$ cat src/rtl/llr_framer_a20.sv
// LLR scaler/saturator and codeword framer in front of the (20,A) block decoder.
// Optional macro SAT_COUNT_EN adds a saturating count of clipped input symbols.
module llr_framer_a20 #(
   parameter int unsigned IN_WIDTH    = 16,
   parameter int unsigned DATA_WIDTH  = 8,
   parameter int unsigned NUM_SYMBOLS = 20
) (
   input  logic                  clk,
   input  logic                  s_axis_areset,
   input  logic [3:0]            shift,
   input  logic                  shift_valid,
   input  logic [IN_WIDTH-1:0]   s_axis_tdata,
   input  logic                  s_axis_tvalid,
   output logic                  s_axis_tready,
   input  logic                  s_axis_tlast,
   output logic [DATA_WIDTH-1:0] m_axis_tdata,
   output logic                  m_axis_tvalid,
   input  logic                  m_axis_tready,
   output logic                  m_axis_tlast,
   output logic                  short_frame,
   output logic                  long_frame
`ifdef SAT_COUNT_EN
   ,
   output logic [15:0]           sat_count
`endif
);

   localparam int unsigned CNT_W = (NUM_SYMBOLS > 1) ? $clog2(NUM_SYMBOLS) : 1;
   localparam int unsigned EXT_W = IN_WIDTH + 1;
   localparam int unsigned ENT_W = DATA_WIDTH + 1;
   localparam logic [CNT_W-1:0] LAST_IDX = CNT_W'(NUM_SYMBOLS - 1);
   localparam logic signed [EXT_W-1:0] SAT_HI = EXT_W'((2 ** (DATA_WIDTH - 1)) - 1);
   localparam logic signed [EXT_W-1:0] SAT_LO = -SAT_HI;

   localparam logic [0:0] ST_RUN = 1'b0;
   localparam logic [0:0] ST_PAD = 1'b1;

   logic [0:0]       state_q, state_d;
   logic [CNT_W-1:0] sym_cnt_q, sym_cnt_d;
   logic [3:0]       shift_pend_q, shift_pend_d;
   logic [3:0]       shift_act_q, shift_act_d;
   logic             head_v_q, head_v_d;
   logic             sec_v_q, sec_v_d;
   logic [ENT_W-1:0] head_q, head_d;
   logic [ENT_W-1:0] sec_q, sec_d;
   logic             tready_q, tready_d;
   logic             short_q, short_d;
   logic             long_q, long_d;

   logic                    in_acc;
   logic                    pad_wr;
   logic                    wr;
   logic [ENT_W-1:0]        wr_ent;
   logic [3:0]              shift_use;
   logic signed [EXT_W-1:0] x_ext;
   logic signed [EXT_W-1:0] rnd;
   logic signed [EXT_W-1:0] scaled;
   logic [DATA_WIDTH-1:0]   sym_in;
   logic                    clipped;

   // Round-half-up scaling and symmetric saturation of the incoming LLR.
   // The index-0 symbol already uses the pending shift it latches.
   always_comb begin
      shift_use = (sym_cnt_q == '0) ? shift_pend_q : shift_act_q;
      x_ext     = {s_axis_tdata[IN_WIDTH-1], s_axis_tdata};
      rnd       = '0;
      if (shift_use != 4'd0) begin
         rnd = EXT_W'(1) << (shift_use - 4'd1);
      end
      scaled  = (x_ext + rnd) >>> shift_use;
      sym_in  = scaled[DATA_WIDTH-1:0];
      clipped = 1'b0;
      if (scaled > SAT_HI) begin
         sym_in  = SAT_HI[DATA_WIDTH-1:0];
         clipped = 1'b1;
      end else if (scaled < SAT_LO) begin
         sym_in  = SAT_LO[DATA_WIDTH-1:0];
         clipped = 1'b1;
      end
   end

   // Framing FSM, symbol counter and 2-entry skid buffer.
   always_comb begin
      state_d      = state_q;
      sym_cnt_d    = sym_cnt_q;
      shift_pend_d = shift_pend_q;
      shift_act_d  = shift_act_q;
      head_v_d     = head_v_q;
      sec_v_d      = sec_v_q;
      head_d       = head_q;
      sec_d        = sec_q;
      short_d      = 1'b0;
      long_d       = 1'b0;

      in_acc = s_axis_tvalid && tready_q;
      pad_wr = (state_q == ST_PAD) && !(head_v_q && sec_v_q && !m_axis_tready);
      wr     = in_acc || pad_wr;
      wr_ent = {(sym_cnt_q == LAST_IDX), (pad_wr ? '0 : sym_in)};

      if (shift_valid) begin
         shift_pend_d = shift;
      end
      if (in_acc && (sym_cnt_q == '0)) begin
         shift_act_d = shift_pend_q;
      end

      if (wr) begin
         sym_cnt_d = (sym_cnt_q == LAST_IDX) ? '0 : sym_cnt_q + CNT_W'(1);
      end

      case (state_q)
         ST_RUN: begin
            if (in_acc && s_axis_tlast && (sym_cnt_q != LAST_IDX)) begin
               short_d = 1'b1;
               state_d = ST_PAD;
            end
            if (in_acc && !s_axis_tlast && (sym_cnt_q == LAST_IDX)) begin
               long_d = 1'b1;
            end
         end
         ST_PAD: begin
            if (pad_wr && (sym_cnt_q == LAST_IDX)) begin
               state_d = ST_RUN;
            end
         end
         default: state_d = ST_RUN;
      endcase

      // Head drives the outputs; the second entry absorbs one stalled write.
      if (!head_v_q || m_axis_tready) begin
         if (sec_v_q) begin
            head_v_d = 1'b1;
            head_d   = sec_q;
            sec_v_d  = wr;
            if (wr) begin
               sec_d = wr_ent;
            end
         end else begin
            head_v_d = wr;
            if (wr) begin
               head_d = wr_ent;
            end
         end
      end else if (wr) begin
         sec_v_d = 1'b1;
         sec_d   = wr_ent;
      end

      tready_d = (state_d == ST_RUN) && !(head_v_d && sec_v_d);
   end

   always_ff @(posedge clk) begin
      if (s_axis_areset) begin
         state_q      <= ST_RUN;
         sym_cnt_q    <= '0;
         shift_pend_q <= '0;
         shift_act_q  <= '0;
         head_v_q     <= 1'b0;
         sec_v_q      <= 1'b0;
         head_q       <= '0;
         sec_q        <= '0;
         tready_q     <= 1'b0;
         short_q      <= 1'b0;
         long_q       <= 1'b0;
      end else begin
         state_q      <= state_d;
         sym_cnt_q    <= sym_cnt_d;
         shift_pend_q <= shift_pend_d;
         shift_act_q  <= shift_act_d;
         head_v_q     <= head_v_d;
         sec_v_q      <= sec_v_d;
         head_q       <= head_d;
         sec_q        <= sec_d;
         tready_q     <= tready_d;
         short_q      <= short_d;
         long_q       <= long_d;
      end
   end

`ifdef SAT_COUNT_EN
   logic [15:0] sat_cnt_q, sat_cnt_d;

   // Sticky-at-max count of clipped accepted symbols; shift_valid restarts it.
   always_comb begin
      sat_cnt_d = sat_cnt_q;
      if (shift_valid) begin
         sat_cnt_d = '0;
      end else if (in_acc && clipped && (sat_cnt_q != 16'hFFFF)) begin
         sat_cnt_d = sat_cnt_q + 16'd1;
      end
   end

   always_ff @(posedge clk) begin
      if (s_axis_areset) begin
         sat_cnt_q <= '0;
      end else begin
         sat_cnt_q <= sat_cnt_d;
      end
   end

   assign sat_count = sat_cnt_q;
`endif

   assign s_axis_tready = tready_q;
   assign m_axis_tvalid = head_v_q;
   assign m_axis_tdata  = head_q[DATA_WIDTH-1:0];
   assign m_axis_tlast  = head_q[DATA_WIDTH];
   assign short_frame   = short_q;
   assign long_frame    = long_q;

endmodule

$ cat config.mk
export PLATFORM = asap7
export DESIGN_NAME = llr_framer_a20
export DESIGN_NICKNAME = d
export VERILOG_FILES = /design/src/rtl/llr_framer_a20.sv
export SDC_FILE = /design/constraint.sdc
export NUM_CORES = 1
export LEC_CHECK = 0
export ABC_AREA = 1
export BUFFER_PORTS_ARGS = -buffer_cell BUFx2_ASAP7_75t_R
export CORE_MARGIN = 1
export CORE_UTILIZATION = 45
export CORNER = BC
export DETAILED_ROUTE_END_ITERATION = 8
export GPL_TIMING_DRIVEN = 1
export HOLD_SLACK_MARGIN = 12.0
export SYNTH_ARGS = -nofsm -noshare
export SYNTH_HDL_FRONTEND = slang
export SYNTH_SLANG_ARGS = --single-unit
$ cat constraint.sdc
# times in ps, capacitances in fF
create_clock -name clk -period 1240 [get_ports clk]
set_input_delay 248 -clock clk [delete_from_list [all_inputs] [get_ports clk]]
set_output_delay 248 -clock clk [all_outputs]
set_load 5 [all_outputs]
# Yosys cells after proc, flatten, opt, wreduce, memory -nomap -nowiden
# Index checks and enable logic that the tools add are counted.
[word_totals]
register_bits = 37
latchBits = 0
ram_bits = 0
romBits = 0
inputBits = 26
out_inout_bits = 13
wordCells = 67
memories = 0
[op_classes]
addsub = 3
n_mul = 0
n_div = 0
n_lt_le_gt_ge = 2
n_eq_ne = 3
shifts = 2
muxes = 20
bitwise_logic = 2
reduce_logical = 24
[ops]
columns = ["op", "n"]
rows = [
  ["$mux 9", 5],
  ["$mux 8", 3],
  ["$add 16x17->17", 1],
  ["$gt 17x8->1 const B", 1],
  ["$lt 17x8->1 const B", 1],
  ["$mux 17", 1],
  ["$shl 1x4->17 const A", 1],
  ["$sshr 17x4->17", 1],
  ["$logic_and 1x1->1", 12],
  ["$mux 1", 8],
  ["$add 5x1->5 const B", 1],
  ["$eq 5x5->1 const B", 1],
  ["$logic_not 1->1", 5],
  ["$logic_not 5->1", 1],
  ["$mux 5", 1],
  ["$ne 5x5->1 const B", 1],
  ["$mux 4", 1],
  ["$reduce_bool 4->1", 1],
  ["$sub 4x1->4 const B", 1],
  ["$logic_or 1x1->1", 2],
  ["$ne 2x2->1 const B", 1],
  ["$not 1->1", 2],
  ["$pmux 1 s2", 1],
  ["$reduce_and 2->1", 1],
  ["other kinds (2)", 2],
]

# Longest topological paths before layout
[depth]
word_depth = 14
ltp_mapped = 28
depth_no_buf = 28

# Worst setup path before layout
# OpenSTA, ideal clock, no wires.
[synth_timing]
path_kind = "input to register"
from = "input s_axis_tdata[9]"
to = "register sec_q[1]"
setup_time_ps = 15.1
arrival_ps = 566.7
required_time_ps = 1224.9
setup_slack_ps = 658.2
stages = 22
path_buffers = 0
path_cell_list = "INVx1 OAI21x1 NAND2x1 NOR2x1 NAND2x1 NOR2x2 NAND2x2 NAND2x2 NOR2x2 NOR2x2 INVx3 NAND2x1 NOR2x1 AOI21x1 OAI21x1 NOR2x1 NAND2x1 NOR2x1 OAI21x1 INVx4 NOR2x2 OA21x2"
[synth_between]
elab_chain_cells = 9
word_cells_on_any_way = 10
classes_between = "1 x add/sub; 2 x order compare; 1 x shift; 6 x mux"
[synth_lines]
columns = ["element", "line", "source"]
rows = [
  ["start, declared", "12", "input logic [IN_WIDTH-1:0] s_axis_tdata,"],
  ["$add 16x17->17 (*)", "70", "scaled = (x_ext + rnd) >>> shift_use;"],
  ["$sshr 17x4->17 (*)", "70", ""],
  ["$lt 17x8->1", "76", "end else if (scaled < SAT_LO) begin"],
  ["$mux 8", "76", ""],
  ["$mux 8 (*)", "73", "if (scaled > SAT_HI) begin"],
  ["$mux 8 (*)", "98", "wr_ent = {(sym_cnt_q == LAST_IDX), (pad_wr ? '0 : sym_in)};"],
  ["$mux 9 (*)", "135, 144", ""],
  ["$mux 9", "131", "if (sec_v_q) begin"],
  ["$mux 9 (*)", "130", "if (!head_v_q || m_axis_tready) begin"],
  ["end signal, assigned", "161", "sec_q <= '0;"],
  ["end signal, assigned", "173", "sec_q <= sec_d;"],
  ["end, declared", "45", "logic [ENT_W-1:0] sec_q, sec_d;"],
]
# Mark *: on every way between the ends. The rest lies on a longest branch, timed or not. The select of a mux whose other input is x is not followed.
# A chain may end at the register's enable or synchronous reset.

# Final worst setup path
[layout_timing]
from = "register sym_cnt_q[2]"
to = "register head_q[4]"
[layout_between]
elab_chain_cells = 13
word_cells_on_any_way = 15
classes_between = "2 x add/sub; 2 x order compare; 2 x shift; 7 x mux; 2 x reduce/logical"
[layout_lines]
columns = ["element", "line", "source"]
rows = [
  ["start, declared", "39", "logic [CNT_W-1:0] sym_cnt_q, sym_cnt_d;"],
  ["start signal, assigned", "167", "sym_cnt_q <= sym_cnt_d;"],
  ["$logic_not 5->1 (*)", "64", "shift_use = (sym_cnt_q == '0) ? shift_pend_q : shift_act_q;"],
  ["$mux 4 (*)", "64", ""],
  ["$sub 4x1->4", "68", "rnd = EXT_W'(1) << (shift_use - 4'd1);"],
  ["$shl 1x4->17", "68", ""],
  ["$mux 17", "67", "if (shift_use != 4'd0) begin"],
  ["$add 16x17->17", "70", ""],
  ["$sshr 17x4->17 (*)", "70", ""],
  ["$lt 17x8->1", "76", ""],
  ["$mux 8", "76", ""],
  ["$mux 8 (*)", "73", ""],
  ["$mux 8 (*)", "98", ""],
  ["$mux 9 (*)", "140", "if (wr) begin"],
  ["$mux 9 (*)", "131", ""],
  ["end signal, assigned", "160", "head_q <= '0;"],
  ["end signal, assigned", "172", "head_q <= head_d;"],
  ["end, declared", "44", "logic [ENT_W-1:0] head_q, head_d;"],
]
# Marks and branches as above.

==> flow_summary.ini <==
[setup_path]
r2r_cells = 28
required_ps = 1269
crit_fanout = 23
critical_path_class = reg2reg
crit_path_frequent_cell = NOR2x2
cp.buffers_inverters = 5
end_kind = register
cp.depth = 28
cpPeakStageDelay_ps = 88
start_kind = register
crit_family = simple AND/OR/NAND/NOR gates
arrival_ps = 672
cp_slowest_cell = NAND2x1

[place]
hpwlAfterDp_um = 1367
dp_cells = 819
gp_routability_congestion = 0.5779
place_area_um2 = 82.74
io_buffers = 38

[layout]
stdcell_count = 827
final_core_util_pct = 48.68
syn2layout_area_growth_pct = 5.452
drive_gt1_share_pct = 18.33
regArea_um2 = 10.79
fin_area_um2 = 83.47
antenna_cells = 0
multiInputGateArea_um2 = 62.18
fill_cells = 932
layout.nets = 757

[cts]
cts_root_buffer = BUFx4
cts_setup_buffers = 0
insertion_delay_ps = 41
cts_buffer_depth = 2
cts_tree = done
clk_pin_slew_worst_paths_ps = 16
cts_sinks = 37
cts_resized = 0
cts-hold-fix-buffers = 0
cts_made_buffers = 5
htreeDepth = 2

[floorplanning]
core_area_um2 = 171.5
fp.dieH_um = 15.26
initial_core_util_pct = 46.17
die_area_um2 = 232.9
dieWidth_um = 15.26
io_pins = 39
rows = 48

[timing]
tightest_slew_ps = 224.9
setup_viol = 0
finalSetupTns_ps = 0
maxSlewHeadroom_pct = 29.72
period_share_pct = 51.86
fin_skew_ps = 1.851
rsz0062_at_grt = false
finalCriticalPeriod_ps = 643.1
hold_viol = 0
max_freq_mhz = 1555
drv_slew = 0

[global_route]
overflow = 0
track_usage_pct = 8.664
grt_max_degree = 25
grt_pass1_vias = 5482
grt_pass1_wl_um = 2626

[logic_synthesis]
synth_nets = 733
synth_cell_types = 33
yosys_warnings = 1
syn_area_um2 = 79.16
yosysTopAreaCell = OAI21x1
synth-seq-cells = 37
yosys.area.top_type_share_pct = 16.95
synth_cells = 706
seq_area_frac_synth_pct = 13.63
syn_area_per_cell_um2 = 0.1121
netlist_top_cells_area = OAI21x1, AOI21x1, DFFHQNx1, NAND2x1, NOR2x1

[routing]
routedWlPerCell_um = 1.949
viasPerCell = 7.174
drc = 0
drt_iter0_markers = 62
first_pass_iters = 3
ant_nets = 0
vias = 5933
routed_wl_um = 1612

[power]
p_per_area_nw_per_um2 = 2929
p_leak_nw = 49.78
irDropWorstVdd_v = 0.0008167
power.total_mw = 0.2445

[status]
outcome = finished, final reports clean

[worst_hold_path]
min-delay-path-class = reg2reg
hold_depth = 1

[flow_run]
drv_cap = 0
==> Yosys cell counts <==
cell	count
AOI211x1	3
AOI21x1	113
NAND2x2	11
OAI21x1	115
AND3x1	7
AND5x1	1
INVx1	88
NAND3x2	1
NAND3x1	29
AOI22x1	2
BUFx12f	1
OA211x2	8
INVx2	2
AND2x4	1
INVx4	1
FAx1	1
BUFx6f	2
AND2x2	9
OA21x2	20
NOR2x1	73
INVx3	2
XOR2x2	14
AND4x1	1
BUFx3	2
AOI221x1	2
NAND2x1	105
NOR2x2	17
NOR3x1	9
BUFx4	3
DFFHQNx1	37
OR2x2	2
BUFx2	13
AO21x1	11
==> area by class of cell <==
| class | count | share of cell area, % |
|---|---|---|
| flip-flops and latches | 37 | 12.93 |
| repair buffers | 38 | 3.319 |
| inverters | 93 | 5.031 |
| multi-input cells | 555 | 74.50 |
| clock buffers | 8 | 0.8734 |
| well taps | 96 | 3.354 |
==> metrics by stage <==
stage               hold WS (ps)  worst slack [ps]
floorplan                  42.33             658.2
global placement           43.78             610.5
CTS                        44.71             600.3
finish                     44.71             596.9
global route               46.17             570.3
detailed placement         43.71             603.0
==> worst paths after layout <==
| path | from | endpoint | slack, ps |
|---|---|---|---|
| worst min-delay path | sym_cnt_q[3]$_SDFFE_PP0P_ | sym_cnt_q[3]$_SDFFE_PP0P_ | 45 |
| worst max-delay path | sym_cnt_q[2]$_SDFFE_PP0P_ | head_q[4]$_SDFFE_PP0P_ | 597 |
| worst max register to register | sym_cnt_q[2]$_SDFFE_PP0P_ | head_q[4]$_SDFFE_PP0P_ | 597 |
| worst min register to register | sym_cnt_q[3]$_SDFFE_PP0P_ | sym_cnt_q[3]$_SDFFE_PP0P_ | 45 |
==> cell families after synthesis <==
group | after synthesis | share of synthesized area [%]
compound gates | 274 | 40.12
simple gates | 266 | 35.35
buf+inv | 114 | 7.810
flops | 37 | 13.63
fa+ha+maj | 1 | 0.2579
xor+xnor | 14 | 2.837
==> per-layer routing <==
layer | global-route usage [%] | vias to the layer above | wire [um]
M5 | 1.358 | 0 | 31
M3 | 17.55 | 261 | 814
M7 | 0 | - | 0
M6 | 0 | 0 | 0
M4 | 1.597 | 34 | 96
M2 | 21.17 | 3248 | 670
M1 | - | 2390 | -
==> placed cells by master (no fill, tap or decap), types with 7 or more instances in the layout <==
cell type    n
AND2x2       9
AND3x1       7
AO21x1      11
AOI21x1    113
BUFx2       41
DFFHQNx1    37
INVx1       88
NAND2x1    105
NAND2x2     11
NAND3x1     29
NOR2x1      73
NOR2x2      17
NOR3x1       9
OA211x2      8
OA21x2      20
OAI21x1    115
XOR2x2      14
==> state kept, by name (all words and copies together), names as in the netlist <==
signal,cells
sym_cnt_q,5
sec_v_q,1
long_frame,1
short_frame,1
state_q,1
head_q,9
m_axis_tvalid,1
shift_act_q,4
sec_q,9
shift_pend_q,4
s_axis_tready,1
==> power breakdown <==
part / internal, mW / leakage, nW / switching (mW)
clock: 0.0128 / 0.511 / 0.0150
sequential: 0.0492 / 6.04 / 0.00245
combinational: 0.0540 / 43.2 / 0.111
Note: power is estimated with default switching activity, not from simulation.
